<file path="src/rtl/led_counter_pkg.sv">
// Shared defaults and helpers for the LED counter block.
package led_counter_pkg;
  localparam int LC_WIDTH   = 4;
  localparam int LC_MODULUS = 16;
  localparam int LC_DIV     = 1;

  // Register width for a 0..v-1 count; never narrower than one bit.
  function automatic int clog2_min1(input int v);
    return (v < 2) ? 1 : $clog2(v);
  endfunction
endpackage

</file>
<file path="src/rtl/led_prescaler.sv">
// Divide-by-DIV tick generator; tick is high once every DIV clocks.
module led_prescaler
  import led_counter_pkg::*;
#(
  parameter int DIV = LC_DIV
) (
  input  logic clk,
  input  logic reset,
  output logic tick
);
  localparam int PW = clog2_min1(DIV);
  localparam logic [PW-1:0] PC_LAST = PW'(DIV - 1);

  logic [PW-1:0] pc;

  // With DIV=1 the count stays at 0, so tick is constantly high.
  assign tick = (pc == PC_LAST);

  always_ff @(posedge clk) begin
    if (reset)     pc <= '0;
    else if (tick) pc <= '0;
    else           pc <= pc + 1'b1;
  end
endmodule

</file>
<file path="src/rtl/led_counter.sv">
// Prescaled modulo-MODULUS up-counter for an LED bank.
// Optional macro LED_COUNTER_GRAY_EN: registered Gray-coded output (needs MODULUS == 2**WIDTH).
module led_counter
  import led_counter_pkg::*;
#(
  parameter int WIDTH   = LC_WIDTH,
  parameter int MODULUS = LC_MODULUS,
  parameter int DIV     = LC_DIV
) (
  input  logic             clk,
  input  logic             reset,
  output logic [WIDTH-1:0] counter
);
  localparam logic [WIDTH-1:0] LAST = WIDTH'(MODULUS - 1);

  generate
    if (MODULUS < 2 || MODULUS > (1 << WIDTH)) begin : g_bad_modulus
      $fatal(1, "led_counter: MODULUS %0d outside 2..2**WIDTH", MODULUS);
    end
    if (DIV < 1) begin : g_bad_div
      $fatal(1, "led_counter: DIV %0d must be >= 1", DIV);
    end
  endgenerate

  logic             tick;
  logic [WIDTH-1:0] bin;

  led_prescaler #(.DIV(DIV)) u_prescaler (
    .clk   (clk),
    .reset (reset),
    .tick  (tick)
  );

  // Reset outranks tick; wrap is explicit so non-power-of-two moduli work.
  always_ff @(posedge clk) begin
    if (reset)     bin <= '0;
    else if (tick) bin <= (bin == LAST) ? '0 : bin + 1'b1;
  end

`ifdef LED_COUNTER_GRAY_EN
  generate
    if (MODULUS != (1 << WIDTH)) begin : g_bad_gray
      $fatal(1, "led_counter: Gray output requires MODULUS == 2**WIDTH");
    end
  endgenerate

  always_ff @(posedge clk) begin
    if (reset) counter <= '0;
    else       counter <= bin ^ (bin >> 1);
  end
`else
  assign counter = bin;
`endif
endmodule

</file>
<file path="config.mk">
export PLATFORM = asap7
export DESIGN_NAME = led_counter
export DESIGN_NICKNAME = d
export VERILOG_FILES = /design/src/rtl/led_counter_pkg.sv /design/src/rtl/led_prescaler.sv /design/src/rtl/led_counter.sv
export SDC_FILE = /design/constraint.sdc
export NUM_CORES = 1
export LEC_CHECK = 0
export ABC_AREA = 1
export BUFFER_PORTS_ARGS = -buffer_cell BUFx4_ASAP7_75t_R
export CAP_MARGIN = 30
export CORE_AREA = 0.8 0.8 4.9 5.1
export CORNER = TC
export DETAILED_ROUTE_END_ITERATION = 10
export DIE_AREA = 0 0 5.7 5.9
export GPL_TIMING_DRIVEN = 1
export PLACE_DENSITY = 0.48
export SLEW_MARGIN = 30
export SYNTH_ARGS = -nofsm -noshare
export SYNTH_HDL_FRONTEND = slang
export SYNTH_HIERARCHICAL = 1
export SYNTH_MINIMUM_KEEP_SIZE = 0
export SYNTH_SLANG_ARGS = --single-unit
</file>
<file path="constraint.sdc">
# times in ps, capacitances in fF
create_clock -name clk -period 155 [get_ports clk]
set_input_delay 7.75 -clock clk [delete_from_list [all_inputs] [get_ports clk]]
set_output_delay 7.75 -clock clk [all_outputs]
set_load 2 [all_outputs]
</file>
==> impl_results.md, run 1 <==
- Synth Cell Area: 3.38 µm²
- VDD IR max: roughly 0.0028 V
- Synth cell types: 14
- # DRC: 0
- WP data arrival: between 150 and 200 ps
- Outcome: finished with violations
- Vias in the first global route: 254
- CP required: between 150 and 200 ps
- Number of I/O pins: 6
- Final period utilization: 103%
- Worst hold path type: in2reg
- M3 Use GR: approximately 4.5%
- Final worst setup slack: -4.26 ps
- Routed Wire Length: 48 µm
- Clock share of power: 42.7%
- Post-route cell area: ~5.4 µm²
- CTS buffer count: 3
- Max Slew Vio Count: 0
- Mapped Cells: 24
- Avg Cell Area, Syn: 0.141 µm²
- Synth warn: 33
- DRT iter0 DRCs: 10
- Unrepaired setup endpoints after global routing: true
- Clock slew at reported path FFs: 13 ps
- Share of the synthesized area in the top cell type: 43.1%
- Clk root buf: BUFx2
- Post-DR wirelength/cell: 0.727 µm
- GP Congestion: about 0.46
- Leakage power: 4.62 nW
- Register area share after synthesis: around 43%
- FMAX: 6280 MHz
- Detail Route Antenna Nets: 0
- Switching power: 0.0242 mW
- Die width: 5.70 µm
- N_diodes: 0
- Clock latency on the worst-skew pair: 36 ps
- Max FO, Critical Path: 3
- Vias per cell: 3.27
- Fraction of layout cells with a size suffix above 1: 63.9%
- Sequential Power Share: 42.7%
- Sw Ratio: 24.9%
- Gr busiest metal: M3
- Core area: approximately 16 µm²
- Cell Rows: 15
- Total of max-cap violations: 0
- Area contributors post-synth: DFFHQNx1 (43%), NAND3x2 (8.6%), NOR2x2 (8.6%), AND3x2 (6.0%), AO21x1 (5.2%)
- Cell Int Power: 0.0730 mW
- HPWL after DPL: 40.8 µm
- Crit Path Class: reg2reg
- M2 Usage GRT: 3.24%
- Worst Skew: about 1.9 ps
- Final min period: roughly 160 ps
- I/O Buffers: 5
- Worst slew margin: 88.0%
- M4 Use GR: less than 1%
- CTS tree: done
- Power per cell area: 18100 nW/µm²
- Die height: 5.90 µm
- Number of synthesized register bits: 5
- Critical path endpoint category: register
- Most common cell after layout, fill and taps aside: DFFHQNx1
- CTS Buffer Depth: 2
- Die ar.: ~34 µm²
- CP Launch Type: register
- Area grow syn2layout: 58.6%
- Combinational Power Share: 14.5%
- Endpoints failing setup: 2
- Overall power: 0.0972 mW
- Worst-Margin Slew: between 30 and 40 ps
- Overall Global Routing Usage: 2.49%
- Yosys top cell by area: DFFHQNx1
- Net Count, Synth: 26
- Starting Density: 20.6%
- DP Area: 4.94 µm²
- Most frequent cells in the layout: DFFHQNx1 (5), BUFx2 (4), BUFx4 (4)
- DRT Pass-1 Iters: 2
- Clock sink count: 5
- Final Hold Viols: 0
- TNS Setup: -7.33 ps
- Via Count: 216
- First-pass GRT wire length: ~94 µm
- Failing checks: negative setup slack
- GRT overflow: 0
- Largest net degree at the start of global routing: 5
- H-tree depth: 1
- Count of nets after finishing: 39
## layout make-up
type                            count  area (µm²)
Multi-Input combinational cell     12        1.55
Inverter                            6       0.335
Tie cell                            1      0.0437
Timing Repair Buffer                8       0.816
Sequential cell                     5        1.46
Fill cell                          93        11.0
Clock buffer                        4       0.292
Tap cell                           30       0.875
## worst max-delay path, stage by stage, from the launching register on
cell	delay (ps)
DFFHQNx1	60
INVx3	13
NOR2x2	20
NAND2x2	13
NAND2x1	11
AND3x2	29
## flip-flops by register name (all words and copies together) (netlist names)
name and flops:
counter 4, u_prescaler/pc 1
## per-layer routing
layer	share of wire (%)	wire length, µm	vias up
M7	0	0	-
M2	29	14	106
M6	0	0	0
M4	6.3	3	9
M5	13	6	0
M1	-	-	92
M3	48	23	9
## stage by stage
stage                     setup WS [ps]  std cells  hold WS, ps  util [%]
after floorplan                   -5.14         24         17.0         -
final                             -4.26         66         5.20      32.7
after global routing              -10.6         66         3.94      32.7
after CTS                         -4.60         67         2.18      33.2
after global placement            -6.25         61         41.0      30.1
after detailed placement          -8.11         61         42.2      30.1
## timing repair
item	in CTS	in global routing
resized for setup	2	0
setup endpoints to repair	3	6
setup buffers	2	1
hold buffers	0	0
pin swaps	0	2
## cell usage after synthesis
| cell | instances |
|---|---|
| NAND3x2 | 1 |
| DFFHQNx1 | 5 |
| AND3x2 | 2 |
| OAI21x1 | 1 |
| TIELOx1 | 1 |
| INVx3 | 1 |
| AND2x4 | 1 |
| INVx1 | 2 |
| NAND2x2 | 1 |
| NAND2x1 | 1 |
| INVx2 | 3 |
| NOR2x1 | 1 |
| NOR2x2 | 2 |
| AO21x1 | 2 |
## final timing paths
kind	start	depth (start not counted)	slack, ps	endpoint
hold / removal	reset	3	5	counter[0]$_SDFFE_PP0P_
hold reg to reg	counter[2]$_SDFFE_PP0P_	2	68	counter[2]$_SDFFE_PP0P_
setup reg to reg	u_prescaler/pc$_SDFF_PP0_	5	-4	counter[2]$_SDFFE_PP0P_
setup / recovery	u_prescaler/pc$_SDFF_PP0_	5	-4	counter[2]$_SDFFE_PP0P_
## power groups by stage
| stage | clock [mW] | sequential, mW | combinational (mW) |
|---|---|---|---|
| 2_1_floorplan | 0 | 0.0427 | 0.00776 |
| 3_3_place_gp | 0 | 0.0425 | 0.0127 |
| 3_5_place_dp | 0 | 0.0425 | 0.0129 |
| 4_1_cts | 0.0424 | 0.0415 | 0.0147 |
| 5_1_grt | 0.0445 | 0.0416 | 0.0149 |
| 6_report | 0.0415 | 0.0415 | 0.0141 |
## cells by family (layout without fill, tap and decap cells)
group	Yosys count	in the layout	synth area share, %
AND/OR/NAND/NOR	9	9	37.1
buffers and inverters	6	18	9.91
flip-flops	5	5	43.1
AO/OA/AOI/OAI	3	3	8.62
other	1	1	1.29
Note: power is estimated with default switching activity, not from simulation.
==> inputs of run 2 (changes only) <==
--- a/config.mk
+++ b/config.mk
@@ -5,15 +5,14 @@
 export SDC_FILE = /design/constraint.sdc
 export NUM_CORES = 1
 export LEC_CHECK = 0
-export ABC_AREA = 1
 export BUFFER_PORTS_ARGS = -buffer_cell BUFx4_ASAP7_75t_R
 export CAP_MARGIN = 30
-export CORE_AREA = 0.8 0.8 4.9 5.1
+export CORE_AREA = 2 2 6.1 6.3
 export CORNER = TC
 export DETAILED_ROUTE_END_ITERATION = 10
-export DIE_AREA = 0 0 5.7 5.9
+export DIE_AREA = 0 0 8.1 8.3
 export GPL_TIMING_DRIVEN = 1
-export PLACE_DENSITY = 0.48
+export PLACE_DENSITY = 0.47
 export SLEW_MARGIN = 30
 export SYNTH_ARGS = -nofsm -noshare
 export SYNTH_HDL_FRONTEND = slang
==> constraint.sdc (replaced) <==
# times in ps, capacitances in fF
create_clock -name clk -period 155 [get_ports clk]
set_input_delay 31 -clock clk [delete_from_list [all_inputs] [get_ports clk]]
set_output_delay 31 -clock clk [all_outputs]
set_load 2 [all_outputs]
==> impl_results.md, run 2 <==
- Outcome: finished with violations
- Failing checks: negative setup slack
- N_diodes: 0 (unchanged)
- Mapped Cells: 24 (unchanged)
- FMAX: 5890 MHz (-6.2%)
- DRT iter0 DRCs: 1 (-9)
- Worst slew margin: 89.2% (+1.2 points)
- Core area: 16.2 µm² (-1.3%)
- Top FF cell, synth: DFFHQNx1
- M4 Use GR: 2.10% (+1.1 points)
- Count of nets after finishing: 42 (+7.7%)
- I/O Buffers: 5 (unchanged)
- Post-route cell area: 5.63 µm² (+4.9%)
- Number of I/O pins: 6 (unchanged)
- Switching power: 0.0252 mW (+4.3%)
- Post-DR wirelength/cell: 0.870 µm (+20%)
- Most common cell in the netlist: DFFHQNx1
- Clock latency on the worst-skew pair: 36 ps (about the same)
- First-pass GRT wire length: 99 µm (+5.3%)
- Starting Density: 20.0% (-0.62 points)
- Max incr delay on CP: 53 ps (-7 ps)
- Reg2Reg Setup Slack: -5 ps (about the same)
- GP Congestion: 0.472 (+3.1%)
- Critical hold path startpoint: reset
- WP data arrival: 139 ps (-44 ps)
- DP Area: 4.88 µm² (-1.2%)
- Max Slew Vio Count: 0 (unchanged)
- Area grow syn2layout: 73.9%
- Via Count: 246 (+14%)
- VDD IR max: 0.00502 V (+76%)
- Die height: 8.30 µm (+41%)
- Leakage power: 5.53 nW (+20%)
- CP required: 124 ps (-54 ps)
- Critical path endpoint category: primary output
- Critical path's slowest cell: DFFHQNx1
- Clock sink count: 5 (unchanged)
- Max reg flops: 4 (unchanged)
- Top post-synthesis cells by count: DFFHQNx1 (5), INVx2 (3), INVx1 (2), OR2x2 (2)
- Power per cell area: 18400 nW/µm² (+1.4%)
- Die width: 8.10 µm (+42%)
- Hold WS: 15.1 ps (+9.92 ps)
- CTS Buffer Depth: 2 (unchanged)
- Ys async rst share: 0% (unchanged)
- Avg Cell Area, Syn: 0.135 µm² (-4.3%)
- Detail Route Antenna Nets: 0 (unchanged)
- R2R depth: 3 (-2)
- Most frequent cells in the layout: BUFx3 (6), DFFHQNx1 (5), BUFx2 (4), BUFx6f (4)
- Final min period: 170 ps (+10.6 ps)
- Worst reg2reg endpoint: counter[3]$_SDFFE_PP0P_
- Cell Rows: 15 (unchanged)
- Synth warn: 33 (unchanged)
- Number of synthesized register bits: 5 (unchanged)
- Routed Wire Length: 60 µm (+25%)
- M3 Use GR: 2.09% (-2.4 points)
- Worst hold endpoint: counter[2]$_SDFFE_PP0P_
- Vias per cell: 3.57 (+8.9%)
- Most common cell after layout, fill and taps aside: BUFx3
- Crit Path Class: reg2out
- Synth Cell Area: 3.24 µm² (-4.3%)
- Overall Global Routing Usage: 1.30% (-1.2 points)
- CP Launch Type: register
- Register area share after synthesis: 45.0% (+1.9 points)
- CP Cell Sequence: BUFx3 > INVx2 > BUFx6f
- # hold bufs at CTS: 0 (unchanged)
- Worst hold path type: in2reg
- Yosys top cell by area: DFFHQNx1
- Max FO, Critical Path: 2 (-1)
- Unrepaired setup endpoints after global routing: true
- Top reg by flops: counter
- Final Hold Viols: 0 (unchanged)
- Clock share of power: 40.3% (-2.4 points)
- Share of the synthesized area in the top cell type: 45.0% (+1.9 points)
- Sequential Power Share: 40.7% (-2.0 points)
- HPWL after DPL: 47.9 µm (+17%)
- Area contributors post-synth: DFFHQNx1 (45%), OA31x2 (6.8%), INVx2 (5.4%), OR2x2 (5.4%), NOR3x1 (5.0%)
- Net Count, Synth: 26 (unchanged)
- Fraction of layout cells with a size suffix above 1: 61.5% (-2.4 points)
- Final period utilization: 110% (+6.8 points)
- Die ar.: 67.2 µm² (+100%)
- Top Registers: counter (4), u_prescaler/pc (1)
- Worst Skew: 1.40 ps (-0.472 ps)
- CTS buffer count: 3 (unchanged)
- GRT overflow: 0 (unchanged)
- M2 Usage GRT: 2.17% (-1.1 points)
- Final worst setup slack: -14.8 ps (-10.6 ps)
- Worst-Margin Slew: 34.4 ps (-3.86 ps)
- R2r startpoint: counter[0]$_SDFFE_PP0P_
- H-tree depth: 1 (unchanged)
- TNS Setup: -37.8 ps (-30.5 ps)
- Fillers: 79 (-15%)
- Largest net degree at the start of global routing: 5 (unchanged)
- Cell Int Power: 0.0782 mW (+7.1%)
- Sw Ratio: 24.4% (-0.50 points)
- Synth cell types: 16 (+2)
- DRT Pass-1 Iters: 2 (unchanged)
- Clk root buf: BUFx2
- Total of max-cap violations: 0 (unchanged)
- Vias in the first global route: 240 (-5.5%)
- WHS Path Cells: 2 (-1)
- Clock slew at reported path FFs: 12 ps (about the same)
- # DRC: 0 (unchanged)
- Endpoints failing setup: 5 (+3)
- Gr busiest metal: M2
- CTS tree: done
- Combinational Power Share: 19.0% (+4.5 points)
==> run 2: changes by cell type in the layout (fill, tap and decap cells not counted), sizes merged, moves of 2 or more <==
cell / delta
BUF: +3
NOR2: -3
NAND2: -2
OR2: +2
==> run 2: logic make-up (layout without fill, tap and decap cells) <==
kind of cell,Yosys count,after routing,synth area share [%]
other,1,1,1.35
AO/OA/AOI/OAI,3,3,13.1
XOR/XNOR,1,1,4.95
flip-flops,5,5,45.0
AND/OR/NAND/NOR,8,8,25.2
buffers and inverters,6,21,10.4
==> run 2: layer usage <==
metal	share of wire, %	wire, µm
M2	38	23
M3	43	26
M4	15	9
M5	1.7	1
M6	0	0
M7	0	0
==> run 2: timing repair <==
| item | in CTS | in global routing |
|---|---|---|
| endpoints found under the setup margin | 4 | 6 |
| resized for setup | 9 | 0 |
| setup buffers | 2 | 1 |
==> run 2: how the worst max path moves through the flow <==
stage	start	end	slack, ps	cells after the start
2_1_floorplan	counter[1]$_SDFFE_PP0P_	counter[3]$_SDFFE_PP0P_	-13	3
3_3_place_gp	counter[2]$_SDFFE_PP0P_	counter[3]$_SDFFE_PP0P_	-1	3
3_5_place_dp	counter[2]$_SDFFE_PP0P_	counter[3]$_SDFFE_PP0P_	-1	3
4_1_cts	counter[2]$_SDFFE_PP0P_	counter[2]	-16	3
5_1_grt	counter[2]$_SDFFE_PP0P_	counter[2]	-19	3
6_report	counter[2]$_SDFFE_PP0P_	counter[2]	-15	3
==> run 2: final cells by class <==
class                           instances  area, µm²  share of cell area [%]
Inverter                                6      0.350                    6.22
Clock buffer                            4      0.292                    5.18
Multi-Input combinational cell         12       1.40                    24.9
Sequential cell                         5       1.46                    25.9
Tap cell                               30      0.875                    15.5
Timing Repair Buffer                   11       1.21                    21.5
Tie cell                                1     0.0437                   0.777
==> run 2: critical path: cells and delay by family (launching register included) <==
kind     cells  cell delay [ps]
flops        1               53
buf+inv      3               49
==> run 2: stage by stage <==
stage / instances / total power, mW / setup WS, ps / utilization [%]
finish: 69 / 0.103 / -14.8 / 34.8
global route: 69 / 0.107 / -19.3 / 34.8
CTS: 68 / 0.103 / -16.0 / 34.2
detailed placement: 62 / 0.0579 / -1.22 / 30.2
global placement: 62 / 0.0579 / -1.31 / 30.2
floorplan: 24 / 0.0518 / -13.3 / -
==> run 2: power groups by stage <==
| stage | combinational, mW | clock (mW) | sequential (mW) |
|---|---|---|---|
| final | 0.0197 | 0.0417 | 0.0421 |
| after global routing | 0.0204 | 0.0442 | 0.0421 |
| after CTS | 0.0186 | 0.0423 | 0.0421 |
| after detailed placement | 0.0140 | 0 | 0.0439 |
| after global placement | 0.0140 | 0 | 0.0439 |
| after floorplan | 0.00734 | 0 | 0.0444 |
==> inputs of run 3 (changes only) <==
--- a/config.mk
+++ b/config.mk
@@ -9,10 +9,11 @@
 export CAP_MARGIN = 30
 export CORE_AREA = 2 2 6.1 6.3
 export CORNER = TC
+export CTS_CLUSTER_DIAMETER = 8
 export DETAILED_ROUTE_END_ITERATION = 10
 export DIE_AREA = 0 0 8.1 8.3
 export GPL_TIMING_DRIVEN = 1
-export PLACE_DENSITY = 0.47
+export PLACE_DENSITY = 0.45
 export SLEW_MARGIN = 30
 export SYNTH_ARGS = -nofsm -noshare
 export SYNTH_HDL_FRONTEND = slang
==> constraint.sdc (replaced) <==
# times in ps, capacitances in fF
create_clock -name clk -period 180 [get_ports clk]
set_input_delay 36 -clock clk [delete_from_list [all_inputs] [get_ports clk]]
set_output_delay 36 -clock clk [all_outputs]
set_load 2 [all_outputs]
==> impl_results.md, run 3 (synthesis gave the netlist of run 2 again) <==
- Routed Wire Length: 59 µm (-1.7%)
- Final period utilization: 98.0%
- Worst hold path type: in2reg
- Die ar.: 67.2 µm² (unchanged)
- Power per cell area: 16300 nW/µm² (-11%)
- CP Launch Type: register
- Vias in the first global route: 231 (-3.8%)
- Cell Rows: 15 (unchanged)
- Max reg flops: 4 (unchanged)
- DRT Pass-1 Iters: 2 (unchanged)
- CTS Buffer Depth: 2 (unchanged)
- Switching power: 0.0210 mW (-17%)
- Die height: 8.30 µm (unchanged)
- Top reg by flops: counter
- Worst Skew: 1.09 ps (-0.306 ps)
- Via Count: 235 (-4.5%)
- Starting Density: 20.0% (unchanged)
- Final Hold Viols: 0 (unchanged)
- Critical path endpoint category: primary output
- Clock latency on the worst-skew pair: 36 ps (about the same)
- Critical hold path startpoint: reset
- Max FO, Critical Path: 3 (+1)
- Most frequent cells in the layout: DFFHQNx1 (5), BUFx2 (4), BUFx4 (4), BUFx3 (4)
- N_diodes: 0 (unchanged)
- Combinational Power Share: 16.9% (-2.1 points)
- H-tree depth: 1 (unchanged)
- Largest net degree at the start of global routing: 5 (unchanged)
- Worst-Margin Slew: 35.5 ps (+1.05 ps)
- Crit Path Class: reg2out
- Sequential Power Share: 41.9% (+1.2 points)
- Overall Global Routing Usage: 1.38% (+0.073 points)
- GRT overflow: 0 (unchanged)
- Total of max-cap violations: 0 (unchanged)
- HPWL after DPL: 48.3 µm (+0.84%)
- Clock slew at reported path FFs: 12 ps (about the same)
- CP required: 144 ps (+20 ps)
- Leakage power: 4.77 nW (-14%)
- Post-DR wirelength/cell: 0.881 µm (+1.3%)
- DRT iter0 DRCs: 6 (+5)
- # DRC: 0 (unchanged)
- Most common cell after layout, fill and taps aside: DFFHQNx1
- Detail Route Antenna Nets: 0 (unchanged)
- Die width: 8.10 µm (unchanged)
- Max Slew Vio Count: 0 (unchanged)
- Non-Filler Instances: 67 (-2.9%)
- WP data arrival: 140 ps (+2 ps)
- Unrepaired setup endpoints after global routing: true
- TNS Setup: 0 ps (+37.8 ps)
- Fraction of layout cells with a size suffix above 1: 59.5% (-2.1 points)
- Endpoints failing setup: 0 (-5)
- Clk root buf: BUFx2
- GP Congestion: 0.465 (-1.6%)
- Fin util: 32.9% (-1.9 points)
- Worst slew margin: 88.9% (-0.33 points)
- CTS buffer count: 3 (unchanged)
- Clock share of power: 41.2% (+0.9 points)
- Final min period: 176 ps
- Clock sink count: 5 (unchanged)
- FMAX: 5670 MHz
- Cell Int Power: 0.0658 mW (-16%)
- I/O Buffers: 5 (unchanged)
- Vias per cell: 3.51 (-1.6%)
- Launch point of the critical path: counter[1]$_SDFFE_PP0P_
- Top Registers: counter (4), u_prescaler/pc (1)
- R2r startpoint: counter[0]$_SDFFE_PP0P_
- Area grow syn2layout: 64.4%
- Outcome: finished clean
- First-pass GRT wire length: 98 µm (-1.0%)
- CTS tree: done
- VDD IR max: 0.00312 V (-38%)
- Sw Ratio: 24.2% (-0.21 points)
- Number of I/O pins: 6 (unchanged)
- DP Cell Count: 62 (unchanged)
- Fillers: 80 (+1.3%)
- Core area: 16.2 µm² (unchanged)
- Count of nets after finishing: 40 (-4.8%)
[run 3: worst max-delay path: stages, from the launching register on]
cell and delay, ps:
DFFHQNx1 52, BUFx3 26, INVx3 10, BUFx6f 16
[run 3: power groups by stage]
stage / clock network [mW] / registers [mW] / logic, mW
finish: 0.0357 / 0.0363 / 0.0147
global route: 0.0381 / 0.0364 / 0.0154
global placement: 0 / 0.0377 / 0.0120
floorplan: 0 / 0.0383 / 0.00632
detailed placement: 0 / 0.0378 / 0.0121
CTS: 0.0365 / 0.0363 / 0.0138
[run 3: per-layer routing]
metal,wire [µm],track usage [%]
M2,19,1.91
M3,28,2.27
M4,6,1.80
M5,5,0.996
M6,0,0
M7,0,0
[run 3: repair_timing]
action | in CTS | in global routing
hold buffers | 0 | 0
gates resized for setup | 2 | 1
endpoints found under the setup margin | 3 | 1
setup buffers | 1 | 1
[run 3: area by class of cell]
cell class,count,area (µm²),share of cell area [%]
multi-input cells,12,1.40,26.3
flip-flops and latches,5,1.46,27.4
clock buffers,4,0.292,5.48
well taps,30,0.875,16.4
inverters,6,0.350,6.58
repair buffers,9,0.904,17.0
tie cells,1,0.0437,0.822
[run 3: worst paths after layout]
check	to	slack, ps	depth (start not counted)
worst max-delay path	counter[1]	4	3
worst min-delay path	counter[2]$_SDFFE_PP0P_	20	2
worst max register to register	counter[3]$_SDFFE_PP0P_	20	3
worst min register to register	counter[3]$_SDFFE_PP0P_	74	2
[run 3: metrics by stage]
step / hold slack, ps / instance area (µm²) / setup WS, ps / power (mW)
2_1_floorplan: 32.9 / 3.24 / 11.7 / 0.0446
3_3_place_gp: 59.2 / 4.88 / 23.6 / 0.0498
3_5_place_dp: 59.6 / 4.88 / 23.8 / 0.0498
4_1_cts: 19.4 / 5.21 / 0.0154 / 0.0866
5_1_grt: 19.3 / 5.32 / -2.60 / 0.0900
6_report: 19.9 / 5.32 / 3.57 / 0.0868
